<file path="src/rtl/hazard_scoreboard.sv">
// Decode-stage issue controller: pending-write scoreboard, RAW/saturation stall, redirect flush
// and halt drain. Define SB_STATS_EN to add stall/flush event counters.
module hazard_scoreboard #(
    parameter int unsigned NREG         = 8,
    parameter int unsigned CNT_W        = 2,
    parameter int unsigned FLUSH_CYCLES = 2
) (
    input  logic                    i_clk,
    input  logic                    i_rst_n,
    input  logic                    i_dec_valid,
    input  logic [$clog2(NREG)-1:0] i_dec_rs1,
    input  logic                    i_dec_use1,
    input  logic [$clog2(NREG)-1:0] i_dec_rs2,
    input  logic                    i_dec_use2,
    input  logic                    i_dec_wen,
    input  logic [$clog2(NREG)-1:0] i_dec_wreg,
    input  logic                    i_dec_halt,
    input  logic                    i_ex_redirect,
    input  logic                    i_wb_en,
    input  logic [$clog2(NREG)-1:0] i_wb_reg,
    output logic                    o_issue,
    output logic                    o_stall,
    output logic                    o_flush,
    output logic [NREG-1:0]         o_busy_mask,
    output logic                    o_halt_done,
`ifdef SB_STATS_EN
    output logic [15:0]             o_stall_count,
    output logic [15:0]             o_flush_count,
`endif
    output logic                    o_sb_err
);

    localparam int unsigned RW = $clog2(NREG);
    localparam logic [CNT_W-1:0] CNT_MAX = {CNT_W{1'b1}};
    localparam logic [2:0] FLUSH_INIT = 3'(FLUSH_CYCLES - 1);

    typedef enum logic [1:0] {StRun, StFlush, StDrain, StHalted} state_e;

    // A single-cycle flush needs no FLUSH state: the redirect cycle itself is the flush.
    localparam state_e REDIR_ST = (FLUSH_CYCLES > 1) ? StFlush : StRun;

    state_e           r_state;
    logic [2:0]       r_flush_cnt;
    logic [CNT_W-1:0] r_cnt [NREG];
    logic [NREG-1:0]  r_busy_mask;
    logic             r_halt_done;
    logic             r_sb_err;

    logic             w_hazard;
    logic             w_redirect;
    logic             w_flush;
    logic             w_stall;
    logic             w_issue;
    logic             w_pending;
    logic             w_err_set;
    logic [NREG-1:0]  w_inc;
    logic [NREG-1:0]  w_dec;
    logic [NREG-1:0]  w_busy_d;
    logic [CNT_W-1:0] w_cnt_d [NREG];

    // No forwarding: a source stays blocked through its own writeback cycle.
    assign w_hazard = (i_dec_use1 && (r_cnt[i_dec_rs1] != '0))
                    | (i_dec_use2 && (r_cnt[i_dec_rs2] != '0))
                    | (i_dec_wen  && (r_cnt[i_dec_wreg] == CNT_MAX));

    assign w_redirect = i_ex_redirect && (r_state != StHalted);
    assign w_flush    = w_redirect || (r_state == StFlush);
    assign w_issue    = i_dec_valid && !w_hazard && !w_flush && (r_state == StRun);

    always_comb begin
        w_stall = 1'b0;
        unique case (r_state)
            StRun:    w_stall = i_dec_valid && w_hazard && !w_flush;
            StFlush:  w_stall = 1'b0;
            StDrain:  w_stall = !w_flush;  // an older redirect abandons the halt
            StHalted: w_stall = 1'b1;
            default:  w_stall = 1'b0;
        endcase
    end

    always_comb begin
        w_err_set = 1'b0;
        w_pending = 1'b0;
        for (int i = 0; i < NREG; i++) begin
            w_inc[i]   = w_issue && i_dec_wen && (i_dec_wreg == RW'(i));
            w_dec[i]   = i_wb_en && (i_wb_reg == RW'(i));
            w_cnt_d[i] = r_cnt[i];
            if (w_inc[i] && !w_dec[i]) begin
                w_cnt_d[i] = r_cnt[i] + 1'b1;
            end else if (w_dec[i] && !w_inc[i]) begin
                if (r_cnt[i] == '0) w_err_set = 1'b1;
                else                w_cnt_d[i] = r_cnt[i] - 1'b1;
            end
            w_busy_d[i] = (w_cnt_d[i] != '0);
            w_pending   = w_pending | (r_cnt[i] != '0);
        end
    end

    always_ff @(posedge i_clk or negedge i_rst_n) begin
        if (!i_rst_n) begin
            r_state     <= StRun;
            r_flush_cnt <= '0;
            r_busy_mask <= '0;
            r_halt_done <= 1'b0;
            r_sb_err    <= 1'b0;
            for (int i = 0; i < NREG; i++) r_cnt[i] <= '0;
        end else begin
            for (int i = 0; i < NREG; i++) r_cnt[i] <= w_cnt_d[i];
            r_busy_mask <= w_busy_d;
            r_sb_err    <= r_sb_err | w_err_set;
            unique case (r_state)
                StRun: begin
                    if (w_redirect) begin
                        r_state     <= REDIR_ST;
                        r_flush_cnt <= FLUSH_INIT;
                    end else if (w_issue && i_dec_halt) begin
                        r_state <= StDrain;
                    end
                end
                StFlush: begin
                    if (w_redirect) begin
                        r_state     <= REDIR_ST;
                        r_flush_cnt <= FLUSH_INIT;
                    end else if (r_flush_cnt <= 3'd1) begin
                        r_state     <= StRun;
                        r_flush_cnt <= '0;
                    end else begin
                        r_flush_cnt <= r_flush_cnt - 3'd1;
                    end
                end
                StDrain: begin
                    if (w_redirect) begin
                        r_state     <= REDIR_ST;
                        r_flush_cnt <= FLUSH_INIT;
                    end else if (!w_pending) begin
                        r_state     <= StHalted;
                        r_halt_done <= 1'b1;
                    end
                end
                StHalted: r_state <= StHalted;
                default:  r_state <= StRun;
            endcase
        end
    end

`ifdef SB_STATS_EN
    logic [15:0] r_stall_count;
    logic [15:0] r_flush_count;

    always_ff @(posedge i_clk or negedge i_rst_n) begin
        if (!i_rst_n) begin
            r_stall_count <= '0;
            r_flush_count <= '0;
        end else begin
            if (w_stall && (r_state == StRun) && (r_stall_count != 16'hFFFF)) begin
                r_stall_count <= r_stall_count + 16'd1;
            end
            if (w_flush && (r_flush_count != 16'hFFFF)) begin
                r_flush_count <= r_flush_count + 16'd1;
            end
        end
    end

    assign o_stall_count = r_stall_count;
    assign o_flush_count = r_flush_count;
`endif

    assign o_issue     = w_issue;
    assign o_stall     = w_stall;
    assign o_flush     = w_flush;
    assign o_busy_mask = r_busy_mask;
    assign o_halt_done = r_halt_done;
    assign o_sb_err    = r_sb_err;

endmodule

</file>
<file path="config.mk">
export PLATFORM = asap7
export DESIGN_NAME = hazard_scoreboard
export DESIGN_NICKNAME = d
export VERILOG_FILES = /design/src/rtl/hazard_scoreboard.sv
export SDC_FILE = /design/constraint.sdc
export NUM_CORES = 1
export LEC_CHECK = 0
export BUFFER_PORTS_ARGS = -buffer_cell BUFx3_ASAP7_75t_R
export CORE_MARGIN = 1.2
export CORE_UTILIZATION = 50
export CORNER = BC
export DETAILED_ROUTE_END_ITERATION = 16
export GPL_TIMING_DRIVEN = 1
export PLACE_DENSITY = 0.82
export SYNTH_ARGS = -nofsm -noshare
export SYNTH_HDL_FRONTEND = slang
export SYNTH_SLANG_ARGS = --single-unit
export TNS_END_PERCENT = 100
</file>
<file path="constraint.sdc">
# times in ps, capacitances in fF
create_clock -name i_clk -period 330 [get_ports i_clk]
set_clock_uncertainty 20 [all_clocks]
set_input_delay 66 -clock i_clk [delete_from_list [all_inputs] [get_ports i_clk]]
set_output_delay 66 -clock i_clk [all_outputs]
set_load 2 [all_outputs]
</file>
# Word-level counts from Yosys, hierarchy flattened
# Cells that the tools add are included.
op_classes:
  addsub: 17
  muxes: 69
  eq_ne: 23
  reduce_logical: 96
  n_lt_le_gt_ge: 4
  bitwise: 15
ops:
  columns: ["cell", "count"]
  rows:
  - ["2-bit 2-to-1 mux", 36]
  - ["1-bit logical AND", 43]
  - ["2-bit nonzero test", 19]
  - ["3-bit == test, second input constant", 8]
  - ["1-bit 2-to-1 mux", 24]
  - ["2-bit binary-select mux with 3-bit select", 3]
  - ["1-bit logical NOT", 18]
  - ["2-bit logical NOT", 9]
  - ["2-bit by 1-bit adder with 2-bit output, second input constant", 8]
  - ["2-bit by 1-bit subtractor with 2-bit output, second input constant", 8]
  - ["3-bit by 2-bit == test with 1-bit output, second input constant", 4]
  - ["4-bit >= comparator, second input constant", 3]
  - ["3-bit NOT with 4-bit output", 3]
  - ["1-bit OR", 10]
  - ["3-bit 2-to-1 mux", 3]
  - ["2-bit case mux with 4 select lines", 1]
  - ["2-bit == test, second input constant", 3]
  - ["3-bit by 1-bit == test with 1-bit output, second input constant", 2]
  - ["3-bit logical NOT", 2]
  - ["3-bit by 2-bit != test with 1-bit output, second input constant", 2]
  - ["3-bit case mux with 2 select lines", 1]
  - ["3-bit AND reduction", 2]
  - ["1-bit case mux with 4 select lines", 1]
  - ["3-bit by 1-bit less-or-equal comparator with 1-bit output, second input constant", 1]
  - ["9 further kinds", 10]
totals:
  ff_bits: 31
  output_inout_bits: 13
  word_cells: 237

# Logic depth before layout (Yosys ltp)
# Gate-level depths: netlist (run 1).
logic_depth:
  depth_word: 40
  depth_mapped: 9
  depth_no_buf: 7

# Worst setup path before layout (run 1)
# No wires, ideal clock.
synth_timing:
  path_type: "input to output"
  start: "input i_dec_rs2[0]"
  end: "output o_stall"
  t_arrival_ps: 233.2
  t_required_ps: 244.0
  n_path_buf: 1
  slack_ps: 10.8
  cell_stages: 8
  cell_sequence: "OR2x2 > OA211x2 > OA211x2 > OR4x1 > BUFx3 > OR2x2 > AND3x1 > OA22x2"
synth_via:
  elab_chain_cells: 11
synth_rtl:
  columns: ["element", "line_no", "text"]
  rows:
  - ["start, declared", "13", "input logic [$clog2(NREG)-1:0] i_dec_rs2,"]
  - ["3-bit NOT with 4-bit output (implied by the code)", "63", "| (i_dec_use2 && (r_cnt[i_dec_rs2] != '0))"]
  - ["2-bit binary-select mux with 3-bit select", "63", null]
  - ["2-bit 2-to-1 mux (implied by the code) (2 in a row)", "63", null]
  - ["2-bit nonzero test", "63", null]
  - ["1-bit logical AND", "63", null]
  - ["1-bit OR", "63", null]
  - ["1-bit OR", "64", "| (i_dec_wen && (r_cnt[i_dec_wreg] == CNT_MAX));"]
  - ["1-bit logical AND (2 in a row)", "73", "StRun: w_stall = i_dec_valid && w_hazard && !w_flush;"]
  - ["1-bit case mux with 4 select lines", "72", "unique case (r_state)"]
  - ["end, declared", "22", "output logic o_stall,"]
# Every way passes these cells. The select of a mux whose other input is x is not followed.

# Worst setup path after layout (run 1)
layout_timing:
  start: "register r_cnt[15] (netlist name)"
  end: "output o_stall"
layout_via:
  elab_chain_cells: 10
layout_rtl:
  columns: ["element", "line_no", "text"]
  rows:
  - ["start, declared", "44", "logic [CNT_W-1:0] r_cnt [NREG];"]
  - ["2-bit binary-select mux with 3-bit select (on tied branches)", "62, 63", null]
  - ["2-bit 2-to-1 mux (on tied branches) (2 in a row)", "62, 63", null]
  - ["2-bit nonzero test (on tied branches)", "62, 63", null]
  - ["1-bit logical AND (on tied branches)", "62, 63", null]
  - ["1-bit OR", "63", null]
  - ["1-bit OR (*)", "64", null]
  - ["1-bit logical AND (*) (2 in a row)", "73", null]
  - ["1-bit case mux with 4 select lines (*)", "72", null]
# Every way passes the cells marked *; elsewhere a longest branch is shown, timed or not. The select of a mux whose other input is x is not followed.

==> metrics.md, run 1 <==
| Metric | Value |
|---|---|
| Status | finished, violations left |
| Violated checks | setup timing |
| Yosys reg bits | 31 |
| Final ANT Viol Nets | 0 |
| DP HPWL | 551 µm |
| Post-route cell area | 44.8 µm² |
| FF/Latch Area | 11.8 µm² |
| I/O Pins | 34 |
| Max-slew headroom | 0.766 |
| Port bufs | 33 |
| Simple-gate share of the synthesized area | 0.320 |
| Setup violators final | 1 |
| Initial drt markers | 21 |
| Routed len/inst | 1.65 µm |
| Antenna Cells | 0 |
| Skew-Pair Late Insertion Delay | 38 ps |
| RSZ-0062 raised after global routing | true |
| WL M2 | 265 µm |
| Layout fillers | 378 |
| Clock buffer count from CTS | 5 |
| Leak Pwr | 0.0281 µW |
| First-pass GRT wire length | 1210 µm |
| Core Area | 67.8 µm² |
| Maximum buffer depth of the clock tree | 2 |
| Yosys cell types | 30 |
| Worst Path Required | 244 ps |
| Share of layout cells above drive strength 1 | 0.366 |
| Setup_tns | -1.19 ps |
| Compound-Gate Fraction of Synth Area | 0.253 |
| Final Hold Viols | 0 |
| CTS tree | done |
| Primary FF master, synth | DFFASRHQNx1 |
| Worst min path class | primary input to asynchronous set/reset pin |
| Die X | 10.9 µm |
| Critical setup path kind | flop to output port |
| DRT Pass-1 Iters | 4 |
| Cell area power density | 9740 nW/µm² |
| Maximum Capacitance Violations | 0 |
| Peak VDD IR | 2250 µV |
| Mean post-synth cell area | 0.125 µm² |
| Cells after synthesis | 286 |
| Die ar. | 118 µm² |
| # nets final | 402 |
| Row Count | 30 |
| Highest Signal Layer | M5 |
| Routed WL | 731 µm |
| Initial core utilization | 0.528 |
| Fin util | 0.661 |
| Total GRT Usage | 0.0756 |
| Crit share post-route | 1.00 |
| Routability congestion estimate | 0.566 |
| Worst setup EP type | output port |
| Mapped cell area | 35.8 µm² |
| Final Max Tran Viols | 0 |
| Die H | 10.9 µm |
| Drt drc | 0 |
| Crit Path Max Fanout | 3 |
| Max H-tree Level | 2 |
| Fmax | 3020 MHz |
| Worst Max-Slew Pin Slew | 74.7 ps |
| Final setup margin | -1.19 ps |
| Largest net degree at the start of global routing | 32 |
| # hold bufs at CTS | 0 |
| Most frequent cells in the layout | 71 x BUFx3, 37 x INVx1, 31 x DFFASRHQNx1, 31 x TIEHIx1, 25 x AND3x1 |
| Register area share after synthesis | 0.328 |
| Critical path arrival | 245 ps |
| DR vias | 2,933 |
| Gr ovfl total | 0 |
| Clock Sinks | 31 |
| Largest family of logic cells by synthesized area | simple AND/OR/NAND/NOR gates |
| Final min period | 331 ps |
| CP Launch Type | flop |
| Clk slew on worst S/H paths | 22 ps |
| Vias in the first global route | 2,723 |
| Async SR Flop Fraction | 1.00 |
| Area occupied by multi-input gates | 21.3 µm² |
| Post-synthesis xor/xnor area fraction | 0.0179 |
| Placed cell areas | 42.1 µm² |
| Vias per cell | 6.64 |
| Synth warn | 1 |
| Most common cell after layout, fill and taps aside | BUFx3 |
| M4 wire length | 57 µm |
| CTS root buf | BUFx2 |
| Synthesized-area fraction occupied by adder cells | 0 |
| Length of routed M3 wiring | 381 µm |
| Area grow syn2layout | 25.3% |
final cells by class:
type                       count  area share
clock buffer                   7      0.0172
clock inverter                 1     0.00163
inverter                      37      0.0361
multi-input combinational    204       0.475
sequential                    31       0.262
tap                           60      0.0390
tie                           31      0.0303
timing repair buffer          71       0.139
sequential cells by signal (all words and copies together) (netlist names):
register,cells
o_halt_done,1
r_state,2
o_sb_err,1
o_busy_mask,8
r_flush_cnt,3
r_cnt,16
cell families (layout without fill, tap and decap cells):
kind of cell              after synthesis  after routing
buffers and inverters                  50            116
and+or+nand+nor                       122            122
AOI/OAI and AO/OA                      78             78
DFF                                    31             31
other                                   1             31
xor gates and xnor gates                4              4
worst max-delay path, cell delays in order (launching register included):
cell and delay [ps]:
DFFASRHQNx1 52, NAND2x2 12, OA211x2 23, OA211x2 25, OR4x1 29, OR2x2 20, AND3x1 12, OA22x2 18
BUFx3 14
stage by stage:
step           instances  setup WS, ps  total power [µW]  hold slack [ps]
3_3_place_gp         414          4.64               308             19.2
4_1_cts              430         -2.03               424             14.0
3_5_place_dp         414          1.22               309             19.8
6_report             442         -1.19               436             13.2
5_1_grt              442         -7.36               449             13.0
2_1_floorplan        316          10.8               273             18.0
layer usage:
metal  global-route usage  vias up
M2                  0.164     1571
M1                      -     1175
M7                      0        -
M4                 0.0196       25
M3                  0.157      162
M5                 0.0265        0
M6                      0        0
power by group:
group	switching [µW]	total [µW]	internal (µW)
clock	50.6	106	55.9
sequential	11.2	147	136
combinational	89.5	183	93.4
total	151	436	285
Yosys cell counts, drive strengths merged (3+ instances only):
cell / n / area (µm²)
AOI211: 5 / 0.875
OR2: 12 / 1.05
AO21: 18 / 1.57
OA21: 15 / 1.53
NOR2: 7 / 0.612
OR3: 22 / 1.92
AND3: 25 / 2.19
OA22: 5 / 0.729
OA211: 10 / 1.17
AOI21: 10 / 1.17
AND4: 6 / 0.612
OR4: 11 / 1.12
BUF: 13 / 1.20
AND2: 12 / 1.05
OR5: 7 / 0.816
XOR2: 4 / 0.642
OAI22: 3 / 0.437
DFFASRHQN: 31 / 11.8
NAND2: 17 / 1.60
INV: 37 / 1.62
OAI21: 8 / 0.933
timing repair:
| item | in CTS | in global routing |
|---|---|---|
| pin swaps | 6 | 4 |
| setup buffers | 8 | 12 |
| hold endpoints to repair | 0 | 0 |
| resized for setup | 2 | 0 |
| setup endpoints to repair | 1 | 2 |
worst paths after layout:
| kind | slack [ps] | to | cells after the start | from |
|---|---|---|---|---|
| max | -1 | o_stall | 8 | r_cnt[15] |
| min | 13 | o_busy_mask[1] | 1 | i_rst_n |
| max reg2reg | 29 | r_cnt[2] | 8 | r_cnt[15] |
| min reg2reg | 20 | r_flush_cnt[2] | 1 | r_flush_cnt[2] |
| max in group asynchronous | 257 | r_cnt[2] | 1 | i_rst_n |
| min in group i_clk | 20 | r_flush_cnt[2] | 1 | r_flush_cnt[2] |
Power figures use the tool's default switching activity.
==> run 2: changes to the inputs <==
- CORE_ASPECT_RATIO: unset -> 1.2
==> metrics.md, run 2 (synthesis gave the netlist of run 1 again) <==
| Metric | Value |
|---|---|
| Status | finished, violations left |
| Violated checks | setup timing |
| Worst min path class | primary input to asynchronous set/reset pin |
| Clock buffer count from CTS | 5 (unchanged) |
| Port bufs | 33 (unchanged) |
| Routability congestion estimate | 0.582 (+2.8%) |
| Largest net degree at the start of global routing | 32 (unchanged) |
| CTS tree | done |
| Crit Path Max Fanout | 5 (+2) |
| Most used routing layer | M3 |
| Peak VDD IR | 3330 µV (+48%) |
| DP HPWL | 551 µm (about the same) |
| Total GRT Usage | 0.0770 (+0.00141) |
| DR vias | 2,951 (+0.61%) |
| CP Launch Type | flop |
| Most common cell after layout, fill and taps aside | BUFx3 |
| Maximum buffer depth of the clock tree | 2 (unchanged) |
| Die H | 11.7 µm (+7.4%) |
| RSZ-0062 raised after global routing | true |
| Final Hold Viols | 0 (unchanged) |
| GR Util M2 | 0.163 (-0.000191) |
| Max H-tree Level | 2 (unchanged) |
| Post-layout power | 435 µW (-0.40%) |
| Share of layout cells above drive strength 1 | 0.351 (-0.0153) |
| Initial drt markers | 76 (+260%) |
| Worst setup EP type | output port |
| Skew-Pair Late Insertion Delay | 39 ps (about the same) |
| Final min period | 332 ps (+0.693 ps) |
| Final Max Tran Viols | 0 (unchanged) |
| Die X | 10.1 µm (-6.8%) |
| Max-slew headroom | 0.765 (-0.00146) |
| I/O Pins | 34 (unchanged) |
| # nets final | 393 (-2.2%) |
| Setup_tns | -1.88 ps (-0.693 ps) |
| Final ANT Viol Nets | 0 (unchanged) |
| Most frequent cells in the layout | 62 x BUFx3, 37 x INVx1, 31 x DFFASRHQNx1, 31 x TIEHIx1, 25 x AND3x1 |
| Worst Max-Slew Pin Slew | 75.2 ps (+0.468 ps) |
| Critical setup path kind | flop to output port |
| M4 GRT Util | 0.0179 (-0.00176) |
| Die ar. | 118 µm² (+0.14%) |
| Critical path arrival | 246 ps (about the same) |
| Vias per cell | 6.72 (+1.3%) |
| Cell area power density | 9830 nW/µm² (+0.98%) |
| Core Area | 68.3 µm² (+0.77%) |
| Worst Path Required | 244 ps (about the same) |
| Clock Sinks | 31 (unchanged) |
| CTS root buf | BUFx2 |
| Initial core utilization | 0.524 (-0.00406) |
| Setup violators final | 1 (unchanged) |
| Clk slew on worst S/H paths | 25 ps (+3 ps) |
| Final setup margin | -1.88 ps (-0.693 ps) |
| Routed WL | 734 µm (+0.41%) |
| Worst slack, placed | 3.94 ps (+2.72 ps) |
| Max FFs per register | 16 (unchanged) |
| Gr ovfl total | 0 (unchanged) |
| Antenna Cells | 0 (unchanged) |
| Largest Register | r_cnt |
| Row Count | 33 (+10%) |
| Routed len/inst | 1.67 µm (+1.1%) |
| Crit share post-route | 1.01 (+0.00210) |
| Grt M3 use | 0.167 (+0.0101) |
| Leak Pwr | 0.0271 µW (-3.6%) |
| Vias in the first global route | 2,691 (-1.2%) |
| Drt drc | 0 (unchanged) |
| Fin util | 0.647 (-0.0140) |
| Area grow syn2layout | 23.6% |
| Fmax | 3010 MHz (-0.21%) |
| DRT Pass-1 Iters | 4 (unchanged) |
| First-pass GRT wire length | 1190 µm (-2.1%) |
| Maximum Capacitance Violations | 0 (unchanged) |
run 2: cell count changes in the layout (fill, tap and decap cells not counted), sizes merged:
| cell | before | now |
|---|---|---|
| BUF | 78 | 69 |
run 2: timing repair:
item | 4_1_cts | 5_1_grt
hold buffers | 0 | 0
setup buffers | 13 | 3
hold endpoints to repair | 0 | 0
pin swaps | 7 | 3
endpoints found under the setup margin | 1 | 1
gates resized for setup | 0 | 2
cloned | 0 | 0
run 2: power breakdown:
group | leakage, µW | switching, µW | internal (µW) | total, µW
logic | 0.0228 | 88.9 | 89.3 | 178
registers | 0.00366 | 11.7 | 136 | 148
clock network | 0.000647 | 52.9 | 55.9 | 109
total | 0.0271 | 154 | 281 | 435
run 2: worst max-delay path: stages, from the launching register on:
cell	delay (ps)
DFFASRHQNx1	47
BUFx3	18
AND3x1	20
AOI211x1	7
OA211x2	24
OR4x1	26
OR2x2	20
AND3x1	12
OA22x2	18
BUFx3	14
run 2: final timing paths:
kind / startpoint / end / slack [ps] / cells past startpoint
worst max-delay path: r_cnt[1] / o_stall / -2 / 9
max in group asynchronous: i_rst_n / r_cnt[6] / 258 / 1
worst min register to register: r_flush_cnt[2] / r_flush_cnt[2] / 20 / 1
min in group i_clk: r_flush_cnt[2] / r_flush_cnt[2] / 20 / 1
worst min-delay path: i_rst_n / o_busy_mask[1] / 12 / 1
worst max register to register: r_cnt[1] / r_cnt[2] / 26 / 9
run 2: cell type report:
cell class | instances | area [µm²]
Tap cell | 66 | 1.92
Fill cell | 380 | 24.1
Inverter | 37 | 1.62
Tie cell | 31 | 1.36
Clock buffer | 7 | 0.773
Sequential cell | 31 | 11.8
Clock inverter | 1 | 0.0729
Timing Repair Buffer | 62 | 5.42
Multi-Input combinational cell | 204 | 21.3
run 2: metal layers:
metal / wire length [µm] / up-vias / share of wire
M2: 255 / 1601 / 0.35
M7: 0 / - / 0
M6: 0 / 0 / 0
M3: 396 / 166 / 0.54
M5: 27 / 0 / 0.037
M4: 55 / 27 / 0.075
M1: - / 1157 / -
run 2: metrics by stage:
stage          area [µm²]  hold WS (ps)  cells
2_1_floorplan        37.1          18.0    316
3_3_place_gp         41.8          19.0    415
3_5_place_dp         41.8          20.0    415
4_1_cts              43.8          13.0    436
5_1_grt              44.2          11.3    439
6_report             44.2          12.0    439
